[src/rtl/fpu_issue_sequencer.sv]
// fpu_issue_sequencer
// Dispatches FPU ops to the functional unit chosen by unit_sel and returns
// their results strictly in issue order over one valid/ready writeback port.
// An order FIFO of unit ids tracks which unit owns the oldest in-flight op.
// Issue and retire are combinational pass-throughs (zero added latency); only
// the FIFO contents, pointers and occupancy are stored.
module fpu_issue_sequencer #(
    parameter int NUM_UNITS = 4,
    parameter int DEPTH     = 4,
    localparam int UW       = $clog2(NUM_UNITS)
) (
    input  logic                    clk,
    input  logic                    reset,
    input  logic                    flush,
    input  logic                    valid_in,
    output logic                    ready_out,
    input  logic [UW-1:0]           unit_sel,
    output logic [NUM_UNITS-1:0]    unit_valid_in,
    input  logic [NUM_UNITS-1:0]    unit_ready_out,
    input  logic [NUM_UNITS-1:0]    unit_valid_out,
    output logic [NUM_UNITS-1:0]    unit_ready_in,
    input  logic [32*NUM_UNITS-1:0] unit_result,
    input  logic [5*NUM_UNITS-1:0]  unit_fflags,
    output logic                    valid_out,
    input  logic                    ready_in,
    output logic [31:0]             result,
    output logic [4:0]              fflags
);

    localparam int PW = $clog2(DEPTH);
    localparam int CW = $clog2(DEPTH + 1);

    // Order FIFO: one unit id per in-flight op, oldest at rd_ptr_r.
    logic [UW-1:0] fifo_r [DEPTH];
    logic [PW-1:0] rd_ptr_r;
    logic [PW-1:0] wr_ptr_r;
    logic [CW-1:0] count_r;

    logic          empty_s;
    logic          full_s;
    logic [UW-1:0] head_s;
    logic          head_valid_s;
    logic [31:0]   head_result_s;
    logic [4:0]    head_fflags_s;
    logic          sel_ready_s;
    logic          push_s;
    logic          pop_s;

    assign empty_s = (count_r == {CW{1'b0}});
    assign full_s  = (count_r == CW'(DEPTH));
    assign head_s  = fifo_r[rd_ptr_r];

    // Select the head unit's result handshake/payload and the target unit's
    // readiness. Looping over legal ids means an out-of-range unit_sel never
    // matches, so it reads as "not ready" and can never be accepted.
    always_comb begin
        head_valid_s  = 1'b0;
        head_result_s = 32'd0;
        head_fflags_s = 5'd0;
        sel_ready_s   = 1'b0;
        for (int i = 0; i < NUM_UNITS; i++) begin
            head_valid_s  = (head_s == UW'(i))   ? unit_valid_out[i]     : head_valid_s;
            head_result_s = (head_s == UW'(i))   ? unit_result[32*i +: 32] : head_result_s;
            head_fflags_s = (head_s == UW'(i))   ? unit_fflags[5*i +: 5]   : head_fflags_s;
            sel_ready_s   = (unit_sel == UW'(i)) ? unit_ready_out[i]     : sel_ready_s;
        end
    end

    // Retire side: only the head unit may present a result; everything is
    // squashed while flushing or when nothing is in flight.
    always_comb begin
        valid_out = !flush && !empty_s && head_valid_s;
        pop_s     = valid_out && ready_in;
        result    = valid_out ? head_result_s : 32'd0;
        fflags    = valid_out ? head_fflags_s : 5'd0;
        for (int i = 0; i < NUM_UNITS; i++) begin
            unit_ready_in[i] = ready_in && !empty_s && !flush && (head_s == UW'(i));
        end
    end

    // Issue side: a same-cycle pop frees a slot when full, so ready_out
    // depends combinationally on ready_in. Held low while reset is asserted.
    always_comb begin
        ready_out = !reset && !flush && sel_ready_s && (!full_s || pop_s);
        push_s    = valid_in && ready_out;
        for (int i = 0; i < NUM_UNITS; i++) begin
            unit_valid_in[i] = push_s && (unit_sel == UW'(i));
        end
    end

    // Order FIFO storage, pointers and occupancy; flush empties it at the edge.
    always_ff @(posedge clk or posedge reset) begin
        if (reset) begin
            for (int i = 0; i < DEPTH; i++) begin
                fifo_r[i] <= {UW{1'b0}};
            end
            rd_ptr_r <= {PW{1'b0}};
            wr_ptr_r <= {PW{1'b0}};
            count_r  <= {CW{1'b0}};
        end else if (flush) begin
            rd_ptr_r <= {PW{1'b0}};
            wr_ptr_r <= {PW{1'b0}};
            count_r  <= {CW{1'b0}};
        end else begin
            if (push_s) begin
                fifo_r[wr_ptr_r] <= unit_sel;
                wr_ptr_r         <= wr_ptr_r + PW'(1);
            end else begin
                wr_ptr_r <= wr_ptr_r;
            end
            if (pop_s) begin
                rd_ptr_r <= rd_ptr_r + PW'(1);
            end else begin
                rd_ptr_r <= rd_ptr_r;
            end
            case ({push_s, pop_s})
                2'b10:   count_r <= count_r + CW'(1);
                2'b01:   count_r <= count_r - CW'(1);
                default: count_r <= count_r;
            endcase
        end
    end

endmodule
[config.mk]
export PLATFORM = asap7
export DESIGN_NAME = fpu_issue_sequencer
export DESIGN_NICKNAME = d
export VERILOG_FILES = /design/src/rtl/fpu_issue_sequencer.sv
export SDC_FILE = /design/constraint.sdc
export NUM_CORES = 1
export LEC_CHECK = 0
export BUFFER_PORTS_ARGS = -buffer_cell BUFx2_ASAP7_75t_R
export CORE_ASPECT_RATIO = 0.9
export CORE_UTILIZATION = 45
export CORNER = WC
export CTS_BUF_LIST = BUFx16f_ASAP7_75t_R
export CTS_CLUSTER_DIAMETER = 5
export DETAILED_ROUTE_END_ITERATION = 16
export PLACE_DENSITY_LB_ADDON = 0.12
export SLEW_MARGIN = 20
export SYNTH_ARGS = -nofsm -noshare
export SYNTH_HDL_FRONTEND = slang
export SYNTH_SLANG_ARGS = --single-unit
[constraint.sdc]
# times in ps, capacitances in fF
create_clock -name clk -period 692 [get_ports clk]
set_input_delay 138.4 -clock clk [delete_from_list [all_inputs] [get_ports clk]]
set_output_delay 138.4 -clock clk [all_outputs]
set_load 2 [all_outputs]
==> results of run 1 <==
==> cells by family after synthesis <==
group / share of synthesized area [%]
XOR/XNOR: 0.354
buffers and inverters: 17.1
other: 0.0967
AND/OR/NAND/NOR: 40.7
flip-flops: 12.6
AO/OA/AOI/OAI: 29.2
==> metrics by stage <==
stage	hold WS (ps)	total power, mW
6_report	91.5	0.169
5_1_grt	96.0	0.176
4_1_cts	92.6	0.169
3_5_place_dp	92.1	0.136
3_3_place_gp	92.1	0.135
2_1_floorplan	82.4	0.120
==> cell type report <==
| type | count | area share, % |
|---|---|---|
| multi-input combinational | 325 | 54.3 |
| tap | 68 | 3.38 |
| sequential | 15 | 9.68 |
| clock inverter | 1 | 0.0993 |
| timing repair buffer | 223 | 28.0 |
| tie | 15 | 1.12 |
| clock buffer | 3 | 1.64 |
| inverter | 22 | 1.74 |
==> power breakdown <==
group	internal, mW	switching [mW]	leakage, nW
clock	0.0237	0.00854	21.9
combinational	0.0641	0.0542	733
sequential	0.0158	0.00180	30.6
total	0.104	0.0645	785
==> registers in the layout, indices dropped and copies added, names as in the netlist <==
register,count
fifo_r,8
count_r,3
rd_ptr_r,2
wr_ptr_r,2
==> routing by layer <==
layer / part of all wire, % / vias to the layer above / wire length (µm)
M1: - / 1858 / -
M2: 34 / 2460 / 466
M3: 43 / 412 / 588
M4: 13 / 125 / 172
M5: 9.5 / 0 / 129
M6: 0 / 0 / 0
M7: 0 / - / 0
==> worst paths after layout <==
kind / cells after the start / endpoint / slack [ps]
worst max register to register: 9 / fifo_r[6]$_DFFE_PP0P_ / 124
worst min-delay path: 1 / fifo_r[6]$_DFFE_PP0P_ / 92
min in group asynchronous: 2 / wr_ptr_r[1]$_DFFE_PP0P_ / 150
worst min register to register: 1 / fifo_r[6]$_DFFE_PP0P_ / 92
worst max-delay path: 8 / result[30] / 14
max in group asynchronous: 2 / fifo_r[7]$_DFFE_PP0P_ / 503
==> timing repair <==
item	in CTS	in global routing
hold buffers	0	0
setup buffers	2	2
pin swaps	1	0
cloned	1	0
setup endpoints to repair	38	35
gates resized for setup	1	0
==> cell usage after synthesis, types with 2 or more instances <==
| master | n |
|---|---|
| OA21x2 | 16 |
| NAND2x1 | 10 |
| AND4x1 | 3 |
| BUFx2 | 50 |
| OR5x2 | 2 |
| DFFASRHQNx1 | 15 |
| NOR2x1 | 4 |
| OR3x1 | 42 |
| OAI21x1 | 4 |
| BUFx6f | 5 |
| OR4x2 | 2 |
| AND2x4 | 2 |
| BUFx3 | 21 |
| AND2x2 | 45 |
| AOI211x1 | 2 |
| OA31x2 | 2 |
| AO211x2 | 3 |
| OA211x2 | 43 |
| AOI21x1 | 5 |
| AND3x1 | 86 |
| AO21x1 | 39 |
| INVx1 | 20 |
| OR2x2 | 4 |
==> results.cfg, run 1 <==
[run_status]
status = completed

[timing]
fin_tns_setup_ps = 0
min_period_over_period_pct = 98.0
layout_setup_ws_ps = 14.0
finalSetupViolations = 0
period_minus_slack_ps = 678
final_hold_viol_count = 0
relSlewSlack_pct = 35.4
tightest_slew_ps = 207
report.final.slew_viol_count = 0
maxClockFrequency_ghz = 1.47
fin_skew_ps = 1.60

[grt]
grt_pass1_vias = 4435
m2_usage_pct = 24.4
grt_util_m3_pct = 18.9
m4_usage_pct = 3.29
grt_pass1_wl_mm = 2.10
grt_util_all_layers_pct = 10.7
grt_max_degree = 48
grt_overflow = 0
top_usage_layer = M2

[synthesis]
synth_ff_type = DFFASRHQNx1
synth_warnings = 1
yosys-top-cells-area = AND3x1, DFFASRHQNx1, OA211x2, AND2x2, OR3x1
synth_area_leader_cell = AND3x1
synth-seq-cells = 15
synth_top_area_share_pct = 16.6
async_reset_ff_share_pct = 100
synth_area_um2 = 45.2
syn_avg_cell_area_um2 = 0.103
synthCells = 441
seq_area_frac_synth_pct = 12.6
ys_types = 39

[die]
io_pins = 210
design.die.area_um2 = 145
core-area_um2 = 96.7
start_util_pct = 46.8
die_h_um = 11.5
rows = 34
die_x_um = 12.6

[critical_path]
crit_buf_inv = 3
r2r_start = rd_ptr_r[1]$_DFFE_PP0P_
start_kind = flip-flop
required_ps = 554
path_class = flip-flop to output pin
crit_fanout = 47
slowest_stage = DFFASRHQNx1
arrival_ps = 540
crit_chain = INVx1 -> AO211x2 -> NAND2x1 -> BUFx5 -> AND2x2 -> OR3x1 -> OA211x2 -> BUFx2
cp_slowest_stage_delay_ps = 111
startpoint = rd_ptr_r[1]$_DFFE_PP0P_
crit_family = buffers and inverters
cp-end-kind = output pin

[final_layout]
regArea_um2 = 5.69
area_delta_synth_final_pct = 29.8
drive_above_1_share_pct = 58.6
layout.cells.non_filler = 672
multi_input_area_um2 = 31.9
fin_util_pct = 60.7
final_area_um2 = 58.7
mostFrequentLayoutCell = BUFx2
fill_cells = 554
antenna_cells = 0
layout_common_cells = BUFx2, AND3x1, AND2x2
nNetsFinal = 768

[drt]
drtPass1Iterations = 4
viasPerCell = 7.22
drtIter0Drc = 84
drt_wl_total_mm = 1.36
via_count = 4855
wire_per_inst_um = 2.02
drc_errors = 0
drtAntennaViolNets = 0

[hold_path]
hp-class = flip-flop to flip-flop
worstHoldStart = fifo_r[6]$_DFFE_PP0P_

[power_and_ir_drop]
irDropWorstVdd_v = 0.00128
power_density_nw_per_um2 = 2880
leakagePower_nw = 785

[cts]
clkTransAtPathRegs_ps = 13
cts_tree = built
htreeDepth = 1
clock-sinks = 15
clock_latency_ps = 49
cts_inserted_buffers = 3
cts-root-buf = BUFx16f
cts_buffer_depth = 2

[placement]
io_buffers = 209
numPlacedInstances = 663
place_hpwl_mm = 1.03
preCtsSetupSlack_ps = 13.6
place_congestion = 0.545
place_area_um2 = 57.2

[job]
max_cap_violations = 0
Power figures use the tool's default switching activity.
==> run 2, diff against run 1 <==
--- a/config.mk
+++ b/config.mk
@@ -9,7 +9,7 @@
 export CORE_ASPECT_RATIO = 0.9
 export CORE_UTILIZATION = 45
 export CORNER = WC
-export CTS_BUF_LIST = BUFx16f_ASAP7_75t_R
+export CTS_BUF_LIST = BUFx4_ASAP7_75t_R
 export CTS_CLUSTER_DIAMETER = 5
 export DETAILED_ROUTE_END_ITERATION = 16
 export PLACE_DENSITY_LB_ADDON = 0.12
==> run 2 against run 1 <==
Compared with the run above: power fell by 8.6%; first-iteration DRC count fell by 2.4%; global-route usage about the same; sequential power hardly changed; utilization increased by 0.39 points; wire length rose by 4.1%; largest power group unchanged; final cell count grew 1.2%; sequential cell count is the same; combinational power is 4% higher.
==> results.cfg, run 2 (synthesis results as in run 1) <==
[timing]
relSlewSlack_pct = 35.7
report.final.slew_viol_count = 0
fin_skew_ps = 3.19
tightest_slew_ps = 206
rsz0062_at_grt = yes
final_hold_viol_count = 0
layout_setup_ws_ps = 12.5
finalSetupViolations = 0
min_period_over_period_pct = 98.2
period_minus_slack_ps = 679
whs_ps = 91.1
maxClockFrequency_ghz = 1.47

[drt]
wire_per_inst_um = 2.08
drtAntennaViolNets = 0
viasPerCell = 7.24
via_count = 4926
drtIter0Drc = 82
wl_m3_um = 621
wl_m4_um = 181
drtPass1Iterations = 4
drt_wl_total_mm = 1.41
drt-m2-wl_um = 477
drc_errors = 0

[grt]
grt_max_degree = 48
grt_util_m3_pct = 18.9
m4_usage_pct = 3.21
grt_pass1_wl_mm = 2.10
m2_usage_pct = 24.4
grt_util_all_layers_pct = 10.6
grt_overflow = 0
grt_pass1_vias = 4427
top_usage_layer = M2

[final_layout]
mostFrequentLayoutCell = BUFx2
final_area_um2 = 59.1
top_regs = fifo_r: 8 flops, count_r: 3 flops
nNetsFinal = 776
largest_register_ffs = 8
antenna_cells = 0
layout_common_cells = BUFx2, AND3x1, AND2x2
area_delta_synth_final_pct = 30.6
drive_above_1_share_pct = 59.2
regMostFlops = fifo_r

[critical_path]
start_kind = flip-flop
arrival_ps = 541
crit_cells = 8
crit_fanout = 10
crit_buf_inv = 3
r2r_start = rd_ptr_r[1]$_DFFE_PP0P_
cp-end-kind = output pin
path_common_cell = OA21x2
crit_family = compound AO/OA/AOI/OAI gates
critPathCapture = result[19]
cp_slowest_stage_delay_ps = 95
startpoint = rd_ptr_r[0]$_DFFE_PP0P_
reg2reg_to = fifo_r[6]$_DFFE_PP0P_
r2r_cells = 9
rrSetupSlack_ps = 161
path_class = flip-flop to output pin
slowest_stage = DFFASRHQNx1
crit_chain = BUFx6f -> INVx4 -> AOI211x1 -> OA21x2 -> OA21x2 -> OA21x2 -> OA211x2 -> BUFx2
required_ps = 554

[die]
design.die.area_um2 = 145
io_pins = 210
die_h_um = 11.5
rows = 34
die_x_um = 12.6
start_util_pct = 46.8
core-area_um2 = 96.7

[cts]
cts_buffer_depth = 2
clock-sinks = 15
clkTransAtPathRegs_ps = 29
htreeDepth = 1
clock_latency_ps = 71
cts_hold_buf = 0
cts-root-buf = BUFx4
cts_inserted_buffers = 3
cts_tree = built

[placement]
preCtsSetupSlack_ps = 13.6
place_congestion = 0.545
io_buffers = 209
place_area_um2 = 57.2
place_hpwl_mm = 1.03

[run_status]
status = completed

[hold_path]
hp-class = flip-flop to flip-flop

[power_and_ir_drop]
power_mw = 0.154
leakagePower_nw = 793
power_density_nw_per_um2 = 2610
irDropWorstVdd_v = 0.00125

[job]
max_cap_violations = 0
[run 2: cell types whose count changed in the layout (fill, tap and decap cells not counted), sizes merged]
cell	previous run	this run
BUF	226	231
OA21	17	20
[run 2: through the flow]
stage	utilization, %	std cells	setup TNS [ps]
2_1_floorplan	-	455	0
3_3_place_gp	59.2	663	0
3_5_place_dp	59.2	663	0
4_1_cts	60.0	671	0
5_1_grt	61.1	680	-2.99
6_report	61.1	680	0
[run 2: worst min path at each step]
stage | startpoint | cells past startpoint | to | slack (ps)
global placement | fifo_r[6]$_DFFE_PP0P_ | 1 | fifo_r[6]$_DFFE_PP0P_ | 92
CTS | fifo_r[6]$_DFFE_PP0P_ | 1 | fifo_r[6]$_DFFE_PP0P_ | 92
detailed placement | fifo_r[6]$_DFFE_PP0P_ | 1 | fifo_r[6]$_DFFE_PP0P_ | 92
floorplan | fifo_r[6]$_DFFE_PP0P_ | 1 | fifo_r[6]$_DFFE_PP0P_ | 82
global route | fifo_r[6]$_DFFE_PP0P_ | 1 | fifo_r[6]$_DFFE_PP0P_ | 96
finish | fifo_r[6]$_DFFE_PP0P_ | 1 | fifo_r[6]$_DFFE_PP0P_ | 91
[run 2: power by group]
part           total (mW)  switching [mW]  internal (mW)
logic               0.124          0.0563         0.0669
registers          0.0175         0.00174         0.0157
clock network      0.0129         0.00652        0.00640
total               0.154          0.0646         0.0890
[run 2: metal layers]
layer / up-vias / part of all wire, %
M3: 423 / 44
M7: - / 0
M2: 2490 / 34
M5: 0 / 9.2
M4: 133 / 13
M1: 1880 / -
M6: 0 / 0
[run 2: area by class of cell]
type | count | area (µm²)
fillers | 571 | 37.6
multi-input cells | 328 | 32.2
repair buffers | 228 | 17.2
flip-flops and latches | 15 | 5.69
well taps | 68 | 1.98
inverters | 22 | 1.02
tie cells | 15 | 0.656
clock buffers | 3 | 0.306
clock inverters | 1 | 0.0583
[run 2: timing repair]
action / CTS / global route
pin swaps: 1 / 2
gates cloned: 1 / 4
gates resized for setup: 3 / 16
setup endpoints to repair: 43 / 42
setup buffers: 3 / 5
[run 2: worst reg2reg max path, stage delays in order (launching register included)]
cell	delay (ps)
DFFASRHQNx1	101
BUFx3	44
OA211x2	64
OR2x2	43
BUFx6f	44
AO211x2	48
BUFx2	42
AO31x2	38
OR3x1	55
AOI21x1	21
==> run 3, diff against run 2 <==
--- a/config.mk
+++ b/config.mk
@@ -10,9 +10,10 @@
 export CORE_UTILIZATION = 45
 export CORNER = WC
 export CTS_BUF_LIST = BUFx4_ASAP7_75t_R
-export CTS_CLUSTER_DIAMETER = 5
+export CTS_CLUSTER_DIAMETER = 15
 export DETAILED_ROUTE_END_ITERATION = 16
 export PLACE_DENSITY_LB_ADDON = 0.12
+export REMOVE_ABC_BUFFERS = 1
 export SLEW_MARGIN = 20
 export SYNTH_ARGS = -nofsm -noshare
 export SYNTH_HDL_FRONTEND = slang
==> run 3 against run 2 <==
Compared with the run above: critical path depth unchanged; wire length increased by 11%; die area unchanged; final cell count increased by 0.74%; hold slack got worse by 4.0 ps; sequential share of layout area decreased by 0.26 points; count of clock-buffer cells in the layout unchanged; combinational power increased by 4%; via count increased by 3.0%; critical path type unchanged; largest cell class unchanged.
==> results.cfg, run 3 (synthesis results as in run 1) <==
[final_layout]
top_regs = fifo_r: 8 flops, count_r: 3 flops
largest_register_ffs = 8
regMostFlops = fifo_r
mostFrequentLayoutCell = BUFx2
nNetsFinal = 781
drive_above_1_share_pct = 59.8
fill_cells = 583
area_delta_synth_final_pct = 34.2
layout.cells.non_filler = 685
layout_common_cells = BUFx2, AND3x1, AND2x2
regArea_um2 = 5.69
multi_input_area_um2 = 32.7
antenna_cells = 0
final_area_um2 = 60.7

[placement]
place_area_um2 = 57.3
numPlacedInstances = 665
place_congestion = 0.599
io_buffers = 209
place_hpwl_mm = 1.15

[timing]
finalSetupViolations = 0
fin_tns_setup_ps = 0
period_minus_slack_ps = 684
relSlewSlack_pct = 37.0
tightest_slew_ps = 202
final_hold_viol_count = 0
rsz0062_at_grt = yes
report.final.slew_viol_count = 0
maxClockFrequency_ghz = 1.46
fin_skew_ps = 4.42
min_period_over_period_pct = 98.8

[critical_path]
crit_fanout = 30
r2r_cells = 9
arrival_ps = 546
rrSetupSlack_ps = 179
r2r_start = rd_ptr_r[0]$_DFFE_PP0P_
required_ps = 554
cp-end-kind = output pin
path_class = flip-flop to output pin
reg2reg_to = fifo_r[1]$_DFFE_PP0P_
start_kind = flip-flop

[drt]
wire_per_inst_um = 2.28
drc_errors = 0
drtPass1Iterations = 4
drtIter0Drc = 163
drt_wl_total_mm = 1.57
via_count = 5072
drtAntennaViolNets = 0
viasPerCell = 7.40

[hold_path]
hold_depth = 1
hp-class = flip-flop to flip-flop
min_to = fifo_r[6]$_DFFE_PP0P_
worstHoldStart = fifo_r[6]$_DFFE_PP0P_

[die]
start_util_pct = 46.8
die_x_um = 12.6
die_h_um = 11.5
rows = 34
io_pins = 210
design.die.area_um2 = 145
core-area_um2 = 96.7

[grt]
grt_pass1_vias = 4433
grt_util_m3_pct = 19.5
m4_usage_pct = 5.37
grt_pass1_wl_mm = 2.24
grt_overflow = 0
m2_usage_pct = 25.9
grt_max_degree = 57
grt_util_all_layers_pct = 11.7
top_usage_layer = M2

[power_and_ir_drop]
power_density_nw_per_um2 = 2620
power_mw = 0.159
leakagePower_nw = 872
irDropWorstVdd_v = 0.00151

[cts]
clock_latency_ps = 73
cts_hold_buf = 0
cts_buffer_depth = 2
htreeDepth = 1
cts_inserted_buffers = 3
clkTransAtPathRegs_ps = 28
cts-root-buf = BUFx4
cts_tree = built
clock-sinks = 15

[run_status]
status = completed

[job]
max_cap_violations = 0
[run 3: cell types whose count changed in the layout (fill, tap and decap cells not counted), sizes merged]
cell  change
OA21      +3
BUF       +2
[run 3: stage by stage]
| step | util (%) | setup WS, ps | hold slack (ps) |
|---|---|---|---|
| 2_1_floorplan | - | -267 | 82.4 |
| 3_3_place_gp | 59.3 | 22.9 | 89.5 |
| 3_5_place_dp | 59.3 | 12.5 | 88.8 |
| 4_1_cts | 60.1 | -0.365 | 88.6 |
| 5_1_grt | 62.8 | -5.99 | 90.9 |
| 6_report | 62.8 | 7.99 | 87.1 |
[run 3: how the worst max path moves through the flow]
stage	startpoint	endpoint	slack, ps
floorplan	rd_ptr_r[0]$_DFFE_PP0P_	fflags[0]	-267
global placement	rd_ptr_r[0]$_DFFE_PP0P_	result[23]	23
detailed placement	rd_ptr_r[0]$_DFFE_PP0P_	result[23]	12
CTS	rd_ptr_r[0]$_DFFE_PP0P_	result[2]	-0.4
global route	rd_ptr_r[0]$_DFFE_PP0P_	result[24]	-6
finish	rd_ptr_r[0]$_DFFE_PP0P_	fflags[1]	8
[run 3: where the power goes]
group | internal, mW | switching (mW) | total (mW)
clock | 0.00640 | 0.00667 | 0.0131
sequential | 0.0157 | 0.00152 | 0.0172
combinational | 0.0686 | 0.0596 | 0.129
[run 3: final cells by class]
type                       instances  area share (%)
clock buffer                       3           0.504
clock inverter                     1          0.0960
inverter                          22            1.68
multi-input combinational        331            53.8
sequential                        15            9.36
tap                               68            3.27
tie                               15            1.08
timing repair buffer             230            30.2
[run 3: routing by layer]
layer	routed length (µm)	up-vias	share of wire [%]
M1	-	1896	-
M2	509	2520	33
M3	658	522	42
M4	245	134	16
M5	152	0	9.7
M6	0	0	0
M7	0	-	0
[run 3: what timing repair did]
item / in CTS / in global routing
pin swaps: 4 / 26
cloned: 1 / 7
resized for setup: 4 / 55
endpoints found under the setup margin: 42 / 41
setup buffers: 3 / 5
[run 3: worst max-delay path, stage by stage, from the launching register on]
cell	delay, ps
DFFASRHQNx1	96
BUFx3	43
AND2x4	31
AO211x2	52
BUFx3	66
AND3x1	42
OR3x1	46
OA211x2	58
BUFx3	32
